**src/rtl/zerosoc_uart_pkg.sv**
```systemverilog
// Shared types and constants for the zerosoc UART receiver.
// The parity helper is only referenced when UART_RX_PARITY_EN is defined.
package zerosoc_uart_pkg;

    localparam int unsigned OVERSAMPLE = 16;
    localparam int unsigned SAMPLE_MID = 7;
    localparam int unsigned DATA_BITS  = 8;
    localparam int unsigned IDX_W      = 4;

    typedef enum logic [2:0] {
        RX_IDLE   = 3'd0,
        RX_START  = 3'd1,
        RX_DATA   = 3'd2,
        RX_PARITY = 3'd3,
        RX_STOP   = 3'd4
    } rx_state_e;

    // Expected parity bit: even sense gives XOR of data, odd sense inverts it.
    function automatic logic parity_calc(input logic [7:0] data, input logic odd);
        return (^data) ^ odd;
    endfunction

endpackage

```
**src/rtl/zerosoc_uart_rx_baud_tick.sv**
```systemverilog
// Oversample tick generator: down-counter reloaded from the divisor plus a
// free-running 4-bit tick index; both are held at zero while clr_i is high.
module uart_rx_baud_tick
    import zerosoc_uart_pkg::*;
#(
    parameter int DIV_W = 16
) (
    input  logic             clk_i,
    input  logic             rst_ni,
    input  logic             clr_i,
    input  logic [DIV_W-1:0] div_i,
    output logic             tick_o,
    output logic [IDX_W-1:0] idx_o
);

    logic [DIV_W-1:0] r_cnt;
    logic [IDX_W-1:0] r_idx;
    logic             w_tick;

    // First tick fires on the first cycle after clr_i drops, with index 0.
    assign w_tick = !clr_i && (r_cnt == {DIV_W{1'b0}});
    assign tick_o = w_tick;
    assign idx_o  = r_idx;

    // Divisor counter and tick index.
    always_ff @(posedge clk_i or negedge rst_ni) begin
        if (!rst_ni) begin
            r_cnt <= {DIV_W{1'b0}};
            r_idx <= {IDX_W{1'b0}};
        end else if (clr_i) begin
            r_cnt <= {DIV_W{1'b0}};
            r_idx <= {IDX_W{1'b0}};
        end else if (w_tick) begin
            r_cnt <= div_i;
            r_idx <= r_idx + 4'd1;
        end else begin
            r_cnt <= r_cnt - {{(DIV_W-1){1'b0}}, 1'b1};
        end
    end

endmodule

```
**src/rtl/zerosoc_uart_rx.sv**
```systemverilog
// UART byte receiver, 16x oversampled, valid/ready output with overrun detection.
// Optional parity bit enabled by defining UART_RX_PARITY_EN (default build is 8N1).
module zerosoc_uart_rx
    import zerosoc_uart_pkg::*;
#(
    parameter int DIV_W = 16
) (
    input  logic             clk_i,
    input  logic             rst_ni,
    input  logic             enable_i,
    input  logic [DIV_W-1:0] baud_div_i,
    input  logic             parity_odd_i,
    input  logic             rx_i,
    output logic [7:0]       rx_data_o,
    output logic             rx_valid_o,
    input  logic             rx_ready_i,
    output logic             frame_err_o,
    output logic             parity_err_o,
    output logic             overrun_o
);

    localparam logic [IDX_W-1:0] MID_IDX  = IDX_W'(SAMPLE_MID);
    localparam logic [2:0]       LAST_BIT = 3'(DATA_BITS - 1);

    rx_state_e        r_state;
    logic             r_rx_meta;
    logic             r_rx_s;
    logic             r_rx_prev;
    logic [2:0]       r_bit_cnt;
    logic [7:0]       r_shift;
    logic [7:0]       r_data;
    logic             r_valid;
    logic             r_ferr;
    logic             r_perr;
    logic             r_ovr;
    logic             w_tick;
    logic [IDX_W-1:0] w_idx;
    logic             w_mid;
    logic             w_fall;
    logic             w_par_fail;

`ifdef UART_RX_PARITY_EN
    logic             r_par_err;
    assign w_par_fail = r_par_err;
`else
    logic             w_unused_par;
    assign w_unused_par = parity_odd_i;
    assign w_par_fail   = 1'b0;
`endif

    uart_rx_baud_tick #(.DIV_W(DIV_W)) u_tick (
        .clk_i  (clk_i),
        .rst_ni (rst_ni),
        .clr_i  (r_state == RX_IDLE),
        .div_i  (baud_div_i),
        .tick_o (w_tick),
        .idx_o  (w_idx)
    );

    assign w_mid  = w_tick && (w_idx == MID_IDX);
    assign w_fall = !r_rx_s && r_rx_prev;

    assign rx_data_o    = r_data;
    assign rx_valid_o   = r_valid;
    assign frame_err_o  = r_ferr;
    assign parity_err_o = r_perr;
    assign overrun_o    = r_ovr;

    // Two-flop synchronizer plus one delayed copy for falling-edge detection.
    always_ff @(posedge clk_i or negedge rst_ni) begin
        if (!rst_ni) begin
            r_rx_meta <= 1'b1;
            r_rx_s    <= 1'b1;
            r_rx_prev <= 1'b1;
        end else begin
            r_rx_meta <= rx_i;
            r_rx_s    <= r_rx_meta;
            r_rx_prev <= r_rx_s;
        end
    end

    // Frame FSM, shift register, holding register and error pulses.
    always_ff @(posedge clk_i or negedge rst_ni) begin
        if (!rst_ni) begin
            r_state   <= RX_IDLE;
            r_bit_cnt <= 3'd0;
            r_shift   <= 8'h00;
            r_data    <= 8'h00;
            r_valid   <= 1'b0;
            r_ferr    <= 1'b0;
            r_perr    <= 1'b0;
            r_ovr     <= 1'b0;
`ifdef UART_RX_PARITY_EN
            r_par_err <= 1'b0;
`endif
        end else begin
            r_ferr <= 1'b0;
            r_perr <= 1'b0;
            r_ovr  <= 1'b0;
            if (r_valid && rx_ready_i) begin
                r_valid <= 1'b0;
            end
            if (!enable_i) begin
                r_state <= RX_IDLE;
            end else begin
                case (r_state)
                    RX_IDLE: begin
                        if (w_fall) begin
                            r_state <= RX_START;
                        end
                    end
                    RX_START: begin
                        r_bit_cnt <= 3'd0;
`ifdef UART_RX_PARITY_EN
                        r_par_err <= 1'b0;
`endif
                        if (w_mid) begin
                            r_state <= r_rx_s ? RX_IDLE : RX_DATA;
                        end
                    end
                    RX_DATA: begin
                        if (w_mid) begin
                            r_shift   <= {r_rx_s, r_shift[7:1]};
                            r_bit_cnt <= r_bit_cnt + 3'd1;
                            if (r_bit_cnt == LAST_BIT) begin
`ifdef UART_RX_PARITY_EN
                                r_state <= RX_PARITY;
`else
                                r_state <= RX_STOP;
`endif
                            end
                        end
                    end
`ifdef UART_RX_PARITY_EN
                    RX_PARITY: begin
                        if (w_mid) begin
                            r_par_err <= (r_rx_s != parity_calc(r_shift, parity_odd_i));
                            r_state   <= RX_STOP;
                        end
                    end
`endif
                    RX_STOP: begin
                        if (w_mid) begin
                            r_state <= RX_IDLE;
                            // A new byte while one is still held is dropped, not overwritten.
                            if (!r_rx_s) begin
                                r_ferr <= 1'b1;
                            end else if (w_par_fail) begin
                                r_perr <= 1'b1;
                            end else if (r_valid && !rx_ready_i) begin
                                r_ovr <= 1'b1;
                            end else begin
                                r_data  <= r_shift;
                                r_valid <= 1'b1;
                            end
                        end
                    end
                    default: begin
                        r_state <= RX_IDLE;
                    end
                endcase
            end
        end
    end

endmodule

```
**config.mk**
```make
export PLATFORM = asap7
export DESIGN_NAME = zerosoc_uart_rx
export DESIGN_NICKNAME = d
export VERILOG_FILES = /design/src/rtl/zerosoc_uart_pkg.sv /design/src/rtl/zerosoc_uart_rx_baud_tick.sv /design/src/rtl/zerosoc_uart_rx.sv
export SDC_FILE = /design/constraint.sdc
export NUM_CORES = 1
export LEC_CHECK = 0
export ABC_AREA = 1
export BUFFER_PORTS_ARGS = -buffer_cell BUFx2_ASAP7_75t_R
export CELL_PAD_IN_SITES_DETAIL_PLACEMENT = 1
export CELL_PAD_IN_SITES_GLOBAL_PLACEMENT = 1
export CORE_UTILIZATION = 35
export CORNER = BC
export DETAILED_ROUTE_END_ITERATION = 6
export GPL_TIMING_DRIVEN = 1
export PLACE_DENSITY_LB_ADDON = 0.12
export SYNTH_ARGS = -nofsm -noshare
export SYNTH_HDL_FRONTEND = slang
export SYNTH_HIERARCHICAL = 1
export SYNTH_MINIMUM_KEEP_SIZE = 0
export SYNTH_SLANG_ARGS = --single-unit
```
**constraint.sdc**
```tcl
# times in ps, capacitances in fF
create_clock -name clk_i -period 310 [get_ports clk_i]
set_input_delay 15.5 -clock clk_i [delete_from_list [all_inputs] [get_ports clk_i]]
set_output_delay 15.5 -clock clk_i [all_outputs]
set_load 5 [all_outputs]
```
; ---- Yosys cells after proc, flatten, opt, wreduce, memory -nomap -nowiden
; Index checks and enable logic that the tools add are counted.
[totals]
reg_bits = 48
in_bits = 22
[op_classes]
n_addsub = 3
n_eq_ne = 11
muxes = 29
n_bitwise = 1
reduce_logical = 16
[ops]
columns = operator, count
row1 = two-way mux 16 bit, 2
row2 = two-way mux 3 bit, 7
row3 = zero test 16 bit, 1
row4 = "subtractor 16 x 1 -> 16 bit, second input constant", 1
row5 = two-way mux 1 bit, 15
row6 = "!= test 3 bit, second input constant", 5
row7 = case mux 3 bit (4 select lines), 1
row8 = AND reduction 5 bit, 2
row9 = two-way mux 4 bit, 2
row10 = "equality test 3 bit, second input constant", 2
row11 = case mux 3 bit (2 select lines), 1
row12 = AND reduction 3 bit, 2
row13 = logical AND 1 bit, 5
row14 = "adder 4 x 1 -> 4 bit, second input constant", 1
row15 = "equality test 4 x 3 -> 1 bit, second input constant", 1
row16 = nonzero test 2 bit, 2
row17 = "adder 3 x 1 -> 3 bit, second input constant", 1
row18 = "equality test 3 x 1 -> 1 bit, second input constant", 1
row19 = "equality test 3 x 2 -> 1 bit, second input constant", 1
row20 = zero test 1 bit, 3
row21 = zero test 3 bit, 1
row22 = two-way mux 2 bit, 1
row23 = "!= test 2 bit, second input constant", 1
row24 = NOT 1 bit, 1

; ---- Longest topological paths before layout
; Gate-level depths: netlist of run 1.
[logic_depth]
word_depth = 7
mapped_depth = 15
mapped_depth_nobuf = 13

; ---- Cells and area by module
; Netlist of run 1, hierarchy kept.
[by_module_without_submodules]
columns = mod, instances, cells_each, area_each_um2, seq_area_each_um2
row1 = zerosoc_uart_rx, 1, 169, 23.853, 10.614
row2 = uart_rx_baud_tick, 1, 150, 21.010, 7.582

; ---- Worst setup path before layout of run 1
; No wires, ideal clock.
[synth_timing]
path_kind = flip-flop to flip-flop
startpoint = register r_state[1]
endpoint = register r_data[0] (netlist: rx_data_o[0])
arrival_time_ps = 293.3
slack_ps = 1.7
stages_incl_launch_ff = 15
n_path_buf = 1
period_less_slack_ps = 308.3
path_cell_list = DFFASRHQNx1 NAND3x1 INVx1 BUFx3 INVx8 AND2x2 NAND2x2 NOR3x2 INVx1 NOR2x1 NAND3x1 NOR2x2 INVx4 OAI21x1 NAND2x1
[synth_between]
elab_chain_cells = 5
elab_cells_between_ends = 6
classes_between = eq/ne: 1 / reduce/logical: 5
[synth_rtl]
columns = element, line_no
row1 = start: declaration, zerosoc_uart_rx.sv:25  ; rx_state_e r_state;
row2 = start signal: assignment, zerosoc_uart_rx.sv:118  ; r_state <= r_rx_s ? RX_IDLE : RX_DATA;
row3 = zero test 3 bit, zerosoc_uart_rx.sv:54  ; .clr_i (r_state == RX_IDLE),
row4 = zero test 1 bit, zerosoc_uart_rx_baud_tick.sv:21  ; assign w_tick = !clr_i && (r_cnt == {DIV_W{1'b0}});
row5 = logical AND 1 bit, zerosoc_uart_rx_baud_tick.sv:21
row6 = named net w_tick, zerosoc_uart_rx.sv:36  ; logic w_tick;
row7 = logical AND 1 bit, zerosoc_uart_rx.sv:60  ; assign w_mid = w_tick && (w_idx == MID_IDX);
row8 = AND reduction 5 bit (no source line), -
row9 = end signal: assignment, zerosoc_uart_rx.sv:153  ; r_data <= r_shift;
row10 = end: declaration, zerosoc_uart_rx.sv:31  ; logic [7:0] r_data;
; The timed path passes the listed nets, and every way through them passes these cells.
; A chain may end at the register's enable or synchronous reset.

; ---- Final worst setup path of run 1
[layout_timing]
startpoint = register r_state[1]
endpoint = register r_data[2] (netlist: rx_data_o[2])
; Same word-level chain as after synthesis.

==> results of run 1 <==
-- final timing paths --
path | cells past startpoint | start | endpoint | slack, ps
max | 13 | r_state[1] | rx_data_o[2] | 21
min | 1 | rst_ni | r_bit_cnt[2] | 0.3
max reg2reg | 13 | r_state[1] | rx_data_o[2] | 21
min reg2reg | 1 | r_rx_meta | r_rx_s | 29
max in group asynchronous | 1 | rst_ni | r_rx_prev | 251
min in group clk_i | 5 | baud_div_i[5] | u_tick/r_cnt[5] | 3
-- critical path: stages (launching register included) --
cell	delay (ps)
DFFASRHQNx1	48
NAND3x1	16
INVx1	25
INVx8	16
AND2x2	23
NAND2x2	14
NOR3x2	13
INVx1	9
NOR2x1	15
NAND3x1	17
NOR2x2	29
INVx4	21
OAI21x1	11
NAND2x1	10
-- layer usage --
layer	vias to the layer above	wire, µm	track usage
M7	-	0	0
M6	0	0	0
M5	0	27	0.01948
M4	22	36	0.02081
M3	66	370	0.1146
M2	1601	349	0.1351
M1	1166	-	-
-- power groups by stage --
stage	sequential, µW	combinational, µW	clock, µW
2_1_floorplan	271	537	0
3_3_place_gp	275	563	0
3_5_place_dp	276	568	0
4_1_cts	271	579	138
5_1_grt	274	605	145
6_report	270	574	134
-- cell usage after synthesis (2+ instances only) --
master	instances	area share
NAND2x1	46	0.090
BUFx2	2	0.0032
NAND3x2	2	0.013
AND2x2	7	0.014
AO21x1	8	0.016
OAI21x1	22	0.057
NAND2x2	5	0.016
OA21x2	10	0.023
AND3x1	3	0.0058
NOR3x1	3	0.011
INVx2	6	0.0078
AOI21x1	17	0.044
DFFASRHQNx1	48	0.41
BUFx6f	2	0.0065
XOR2x2	8	0.029
INVx1	44	0.043
TIEHIx1	2	0.0019
NAND3x1	14	0.050
NOR2x2	9	0.029
NOR2x1	46	0.090
-- timing repair --
| action | CTS | global route |
|---|---|---|
| hold buffers | 37 | 0 |
| resized for setup | 0 | 0 |
| endpoints found under the hold margin | 18 | 0 |
-- state kept, by name (all words and copies together) (netlist names), 3 cells and up --
signal and cells:
r_state 3, u_tick/r_cnt 16, r_bit_cnt 3, r_shift 8
rx_data_o 8, u_tick/idx_o 4
-- metrics by stage --
stage / total power [µW] / std cells / hold slack, ps / setup slack [ps] / util
6_report: 978.3 / 521 / 0.2694 / 21.21 / 0.4361
5_1_grt: 1024 / 521 / 0.7140 / 9.026 / 0.4361
4_1_cts: 987.7 / 521 / 0.6026 / 20.81 / 0.4361
3_5_place_dp: 844.0 / 476 / 16.61 / 24.38 / 0.4082
3_3_place_gp: 838.2 / 476 / 16.61 / 26.83 / 0.4082
2_1_floorplan: 807.9 / 365 / -10.29 / 1.671 / -
-- logic make-up after synthesis --
logic type,count (synthesis)
xor+xnor,9
flops,48
compound gates,59
buf+inv,61
other cells,3
simple gates,139
-- area by class of cell --
| class | count | area [µm²] |
|---|---|---|
| Fill cell | 844 | 70.45 |
| Multi-Input combinational cell | 207 | 22.88 |
| Sequential cell | 48 | 18.20 |
| Timing Repair Buffer | 73 | 5.395 |
| Inverter | 54 | 2.697 |
| Tap cell | 82 | 2.391 |
| Tie cell | 49 | 2.143 |
| Clock buffer | 5 | 0.5103 |
| Clock inverter | 3 | 0.2770 |
==> results.toml, run 1 <==
[yosys]
synth_simple_gate_area_frac = 0.3318
syn_avg_cell_area_um2 = 0.1406
ys_seq_elements = 48
synth_comb_area_leader = "simple AND/OR/NAND/NOR gates"
synth_cell_type_count = 35
synth-async-reset-ratio = 1.000
synth_compound_area_frac = 0.1459
yosys_warnings = 33
syn_inst = 319
synth_area_um2 = 44.86
synth_fa_ha_area_frac = 0
synth_xor_area_frac = 0.03217
yosysSeqAreaShare = 0.4056
synth_ff_type = "DFFASRHQNx1"

[timing]
hold_violations = 0
post-route-period-util = 0.9316
worstMarginPinSlew_ps = 166.3
setup-violations-final = 0
fin_worst_skew_ps = 3.491
slew_violations = 0
finalCriticalPeriod_ps = 288.8
timing.fmax_mhz = 3463
slew_headroom = 0.4803
rsz0062_at_grt = "false"
timing.setup.tns_ps = 0

[critical_path]
crit_path_end_kind = "register"
worst_ep_arrival_time_ps = 321
critPathMaxFanout = 17
critical_path_required_ps = 343
crit_type = "reg -> reg"
cp-start-kind = "register"

[power]
internal_power_uw = 485.7
irDropWorstVdd_mv = 9.244
powerDensity_nw_per_um2 = 17960
clkPwrFrac = 0.137
switching_share = 0.5035
comb_power_share = 0.587
seqPwrFrac = 0.276
leakage_uw = 0.02603
p_sw_uw = 492.6

[drt]
vias = 2855
drt_iter0_drc = 51
drc = 0
ant_nets = 0
routed_wl_um = 783
dr.pass1.iters = 3
viasPerCell = 5.480
post_drt_wl_per_cell_um = 1.503

[clock_network]
clk_path_buf_depth = 2
cts_root_buf = "BUFx4"
numCtsBuffers = 5
cts.clk_slew.worst_paths_ps = 23
clock_sinks = 48
cts_tree = "built"
clk-insertion-delay-late_ps = 46
h-tree-depth = 2
post_cts.repair.setup_buffers = 0

[global_routing]
grt_pass1_wl_mm = 1.350
track_usage = 0.05894
grt_max_degree = 49
overflow = 0
grt_pass1_vias = 2922

[finish]
fin_nets = 460
mostFrequentLayoutCells = "68 x BUFx2, 48 x DFFASRHQNx1, 48 x TIEHIx1"
layout-drive-gt1-share = 0.3098
postLayoutCellArea_um2 = 54.49
final_common_cell = "BUFx2"
diodes = 0
area_growth_pct = 21.45

[worst_hold_path]
hold_path.class = "in -> async"

[floorplanning]
core_um2 = 124.9
start_util = 0.3591
num_io_pins = 34
dieHeight_um = 13.32
die-area_um2 = 177.4
num_rows = 41
die_w_um = 13.32

[place]
gp_congestion = 0.4922
port_buffers = 31
dpl_cell_area_um2 = 51.00
place_hpwl_um = 582.7

[outcome]
status = "finished, final reports clean"

[run]
drv_cap = 0
(Power assumes the default switching activity.)
==> inputs of run 2 (changes only) <==
CTS_BUF_LIST = BUFx16f_ASAP7_75t_R   (was not set)
==> results.toml, run 2 (same netlist as run 1, synthesis figures left out) <==
[power]
seqPwrFrac = 0.248
internal_power_uw = 591.4
leakage_uw = 0.02650
p_sw_uw = 506.2
irDropWorstVdd_mv = 11.42
comb_power_share = 0.519
powerDensity_nw_per_um2 = 20230
switching_share = 0.4611
clkPwrFrac = 0.233

[clock_network]
clock_sinks = 48
clk-insertion-delay-late_ps = 34
cts_tree = "built"
cts.clk_slew.worst_paths_ps = 11
cts_root_buf = "BUFx16f"
numCtsBuffers = 5
clk_path_buf_depth = 2
h-tree-depth = 2

[critical_path]
cp-start-kind = "register"
crit_type = "reg -> reg"
r2r-start = "r_state[1]"
r2r_slack_ps = 23
crit_path_end_kind = "register"
worst_ep_arrival_time_ps = 306
crit_end = "rx_data_o[2]"
critPathMaxFanout = 17
critical_path_required_ps = 329
crit_start = "r_state[1]"
worstReg2RegEnd = "rx_data_o[2]"
r2r_cells = 13

[timing]
hold_violations = 0
slew_headroom = 0.4809
timing.fmax_mhz = 3484
worstMarginPinSlew_ps = 166.1
timing.setup.tns_ps = 0
finalCriticalPeriod_ps = 287.0
fin_ws_ps = 23.00
post-route-period-util = 0.9258
slew_violations = 0
fin_worst_skew_ps = 2.628
holdWs_ps = 4.547
rsz0062_at_grt = "false"
setup-violations-final = 0

[global_routing]
use_m4 = 0.02036
overflow = 0
track_usage = 0.05807
grtUsagem3 = 0.1126
grt_pass1_wl_mm = 1.330
grt_busiest_layer = "M2"
grt_max_degree = 49
m2_usage = 0.1337
grt_pass1_vias = 2868

[drt]
ant_nets = 0
dr.pass1.iters = 3
drt_iter0_drc = 35
routed_wl_um = 768
viasPerCell = 5.507
drc = 0
vias = 2770
post_drt_wl_per_cell_um = 1.527

[place]
port_buffers = 31
dpl_cell_area_um2 = 51.00
pre_cts_ws_ps = 24.38
place_hpwl_um = 582.7
gp_congestion = 0.4922

[floorplanning]
num_rows = 41
core_um2 = 124.9
num_io_pins = 34
die_w_um = 13.32
dieHeight_um = 13.32
start_util = 0.3591
die-area_um2 = 177.4

[finish]
mostFrequentLayoutCells = "50 x BUFx2, 48 x DFFASRHQNx1, 48 x TIEHIx1"
postLayoutCellArea_um2 = 54.27
fin_nets = 442
layout-drive-gt1-share = 0.2803
area_growth_pct = 20.96
fillers = 826
regMostFlops = "u_tick/r_cnt"
final_common_cell = "BUFx2"
largest_reg_flops = 16
diodes = 0

[outcome]
status = "finished, final reports clean"

[run]
drv_cap = 0

[worst_hold_path]
hold_path.class = "in -> reg"
run 2: cell count changes in the layout (fill, tap and decap cells not counted), sizes merged:
cell  change
BUF      -18
run 2: worst min-delay path by stage:
stage           start        end  cells past startpoint
2_1_floorplan  rst_ni  r_rx_meta                      0
3_3_place_gp     rx_i  r_rx_meta                      1
3_5_place_dp     rx_i  r_rx_meta                      1
4_1_cts          rx_i  r_rx_meta                      3
5_1_grt          rx_i  r_rx_meta                      3
6_report         rx_i  r_rx_meta                      3
run 2: power groups by stage:
stage / Clock (µW) / Combinational, µW / Sequential [µW]
2_1_floorplan: 0 / 537 / 271
3_3_place_gp: 0 / 563 / 275
3_5_place_dp: 0 / 568 / 276
4_1_cts: 261 / 575 / 273
5_1_grt: 267 / 600 / 276
6_report: 256 / 569 / 272
run 2: worst max-delay path, cell delays in order, from the launching register on:
cell	delay, ps
DFFASRHQNx1	45
NAND3x1	16
INVx1	25
INVx8	16
AND2x2	23
NAND2x2	14
NOR3x2	13
INVx1	9
NOR2x1	15
NAND3x1	17
NOR2x2	29
INVx4	21
OAI21x1	11
NAND2x1	10
run 2: routing by layer:
metal / vias to the layer above / routed length, µm
M3: 71 / 362
M4: 21 / 37
M5: 0 / 26
M7: - / 0
M1: 1130 / -
M2: 1548 / 342
M6: 0 / 0
run 2: timing repair:
action	4_1_cts	5_1_grt
setup endpoints to repair	0	0
gates resized for setup	0	0
setup buffers	0	0
hold endpoints to repair	18	0
hold buffers	19	0
run 2: layout make-up:
class                      instances  area, µm²  share of cell area
multi-input combinational        207      22.88              0.4215
sequential                        48      18.20              0.3353
timing repair buffer              55      4.082             0.07523
inverter                          54      2.697             0.04970
tap                               82      2.391             0.04406
tie                               49      2.143             0.03949
clock buffer                       5      1.604             0.02955
clock inverter                     3     0.2770            0.005105
run 2: per-stage QoR:
step	power [µW]	instances	util
2_1_floorplan	807.9	365	-
3_3_place_gp	838.2	476	0.4082
3_5_place_dp	844.0	476	0.4082
4_1_cts	1109	503	0.4344
5_1_grt	1144	503	0.4344
6_report	1098	503	0.4344
==> inputs of run 3 (changes only) <==
BUFFER_PORTS_ARGS = -buffer_cell BUFx4_ASAP7_75t_R   (was -buffer_cell BUFx2_ASAP7_75t_R)
REMOVE_ABC_BUFFERS = 1   (was not set)
==> results.toml, run 3 (same netlist as run 1, synthesis figures left out) <==
[outcome]
status = "finished, final reports clean"

[timing]
rsz0062_at_grt = "false"
slew_headroom = 0.7023
holdWs_ps = 3.219
post-route-period-util = 0.9147
timing.fmax_mhz = 3526
hold_violations = 0
slew_violations = 0
setup-violations-final = 0
worstMarginPinSlew_ps = 95.25
finalCriticalPeriod_ps = 283.6
fin_worst_skew_ps = 1.871

[place]
dpl_cell_area_um2 = 51.90
port_buffers = 31
gp_congestion = 0.5049
place_hpwl_um = 577.4

[clock_network]
numCtsBuffers = 5
post_cts.repair.setup_buffers = 0
cts.clk_slew.worst_paths_ps = 9
clk_path_buf_depth = 2
ctsResizeCount = 0
cts_root_buf = "BUFx16f"
hold_buffers = 7
cts_tree = "built"
h-tree-depth = 2
clk-insertion-delay-late_ps = 32
clock_sinks = 48

[finish]
largest_reg_flops = 16
area_growth_pct = 20.80
mostFrequentLayoutCells = "48 x DFFASRHQNx1, 48 x TIEHIx1, 46 x NOR2x1, 46 x NAND2x1, 44 x INVx1"
layout-drive-gt1-share = 0.2592
postLayoutCellArea_um2 = 54.19
diodes = 0
regMostFlops = "u_tick/r_cnt"
fillers = 812
fin_nets = 430

[power]
leakage_uw = 0.02694
irDropWorstVdd_mv = 14.01
finalPower_uw = 1084
powerDensity_nw_per_um2 = 20010

[global_routing]
grt_max_degree = 49
track_usage = 0.05596
grt_pass1_vias = 2755
grt_pass1_wl_mm = 1.282
overflow = 0

[critical_path]
r2r_slack_ps = 26
critPathMaxFanout = 17
timing.critical_path.slowest_stage_cell = "DFFASRHQNx1"
worst_ep_arrival_time_ps = 301
critical-path-max-stage-delay_ps = 45
crit_path_end_kind = "register"
critical_path_required_ps = 327
cp-start-kind = "register"
crit_chain = "NAND3x1, INVx1, INVx8, AND2x2, NAND2x2, NOR3x2, INVx1, NOR2x1, NAND3x1, NOR2x2, INVx4, OAI21x1, NAND2x1"
crit_type = "reg -> reg"

[run]
drv_cap = 0

[drt]
drt_iter0_drc = 34
post_drt_wl_per_cell_um = 1.532
drc = 0
dr.pass1.iters = 2
routed_wl_um = 752
ant_nets = 0
vias = 2729
viasPerCell = 5.558

[floorplanning]
num_rows = 41
num_io_pins = 34
core_um2 = 124.9
start_util = 0.3591
dieHeight_um = 13.32
die_w_um = 13.32
die-area_um2 = 177.4

[worst_hold_path]
hold_path.class = "in -> reg"
[run 3: cell count changes in the layout (fill, tap and decap cells not counted)]
| cell | before | now |
|---|---|---|
| INVx2 | 6 | 9 |
| BUFx4 | 0 | 31 |
| INVx5 | 2 | 0 |
| BUFx2 | 50 | 7 |
| INVx3 | 2 | 1 |
[run 3: path summary, 6_finish.rpt]
check | startpoint | endpoint | depth (start not counted)
min in group asynchronous | rst_ni | r_state[2] | 2
worst min register to register | r_rx_meta | r_rx_s | 1
max in group asynchronous | rst_ni | r_rx_meta | 2
worst min-delay path | enable_i | frame_err_o | 2
worst max register to register | r_state[0] | rx_data_o[3] | 13
worst max-delay path | r_state[0] | rx_data_o[3] | 13
[run 3: critical path, delay by kind of cell, from the launching register on]
family	cells	cell delay, ps
and+or+nand+nor	8	134
AOI/OAI and AO/OA	1	11
DFF	1	45
buffers and inverters	4	71
[run 3: cell type report]
type | count | area [µm²] | share of cell area
clock buffers | 5 | 1.604 | 0.02959
multi-input cells | 207 | 22.88 | 0.4221
tie cells | 49 | 2.143 | 0.03955
flip-flops and latches | 48 | 18.20 | 0.3358
well taps | 82 | 2.391 | 0.04412
repair buffers | 43 | 4.112 | 0.07587
inverters | 54 | 2.697 | 0.04977
clock inverters | 3 | 0.1750 | 0.003228
[run 3: metal layers]
metal / GRT usage / wire (µm) / up-vias / part of all wire
M2: 0.1313 / 339 / 1540 / 0.45
M7: 0 / 0 / - / 0
M4: 0.01477 / 30 / 23 / 0.040
M5: 0.02365 / 28 / 0 / 0.037
M1: - / - / 1105 / -
M6: 0 / 0 / 0 / 0
M3: 0.1062 / 353 / 61 / 0.47
[run 3: per-stage QoR]
step           utilization  instances  setup slack, ps  setup TNS [ps]
6_report            0.4338        491            26.43               0
5_1_grt             0.4338        491            12.16               0
4_1_cts             0.4338        491            24.36               0
3_5_place_dp        0.4155        476            26.82               0
3_3_place_gp        0.4155        476            29.72               0
2_1_floorplan            -        358           -27.90          -428.8
[run 3: power by group]
group / total [µW] / internal (µW) / switching (µW) / leakage, µW
sequential: 273 / 219 / 53.2 / 0.00501
combinational: 568 / 220 / 349 / 0.0202
clock: 243 / 150 / 93.1 / 0.00173
total: 1080 / 589 / 495 / 0.0269
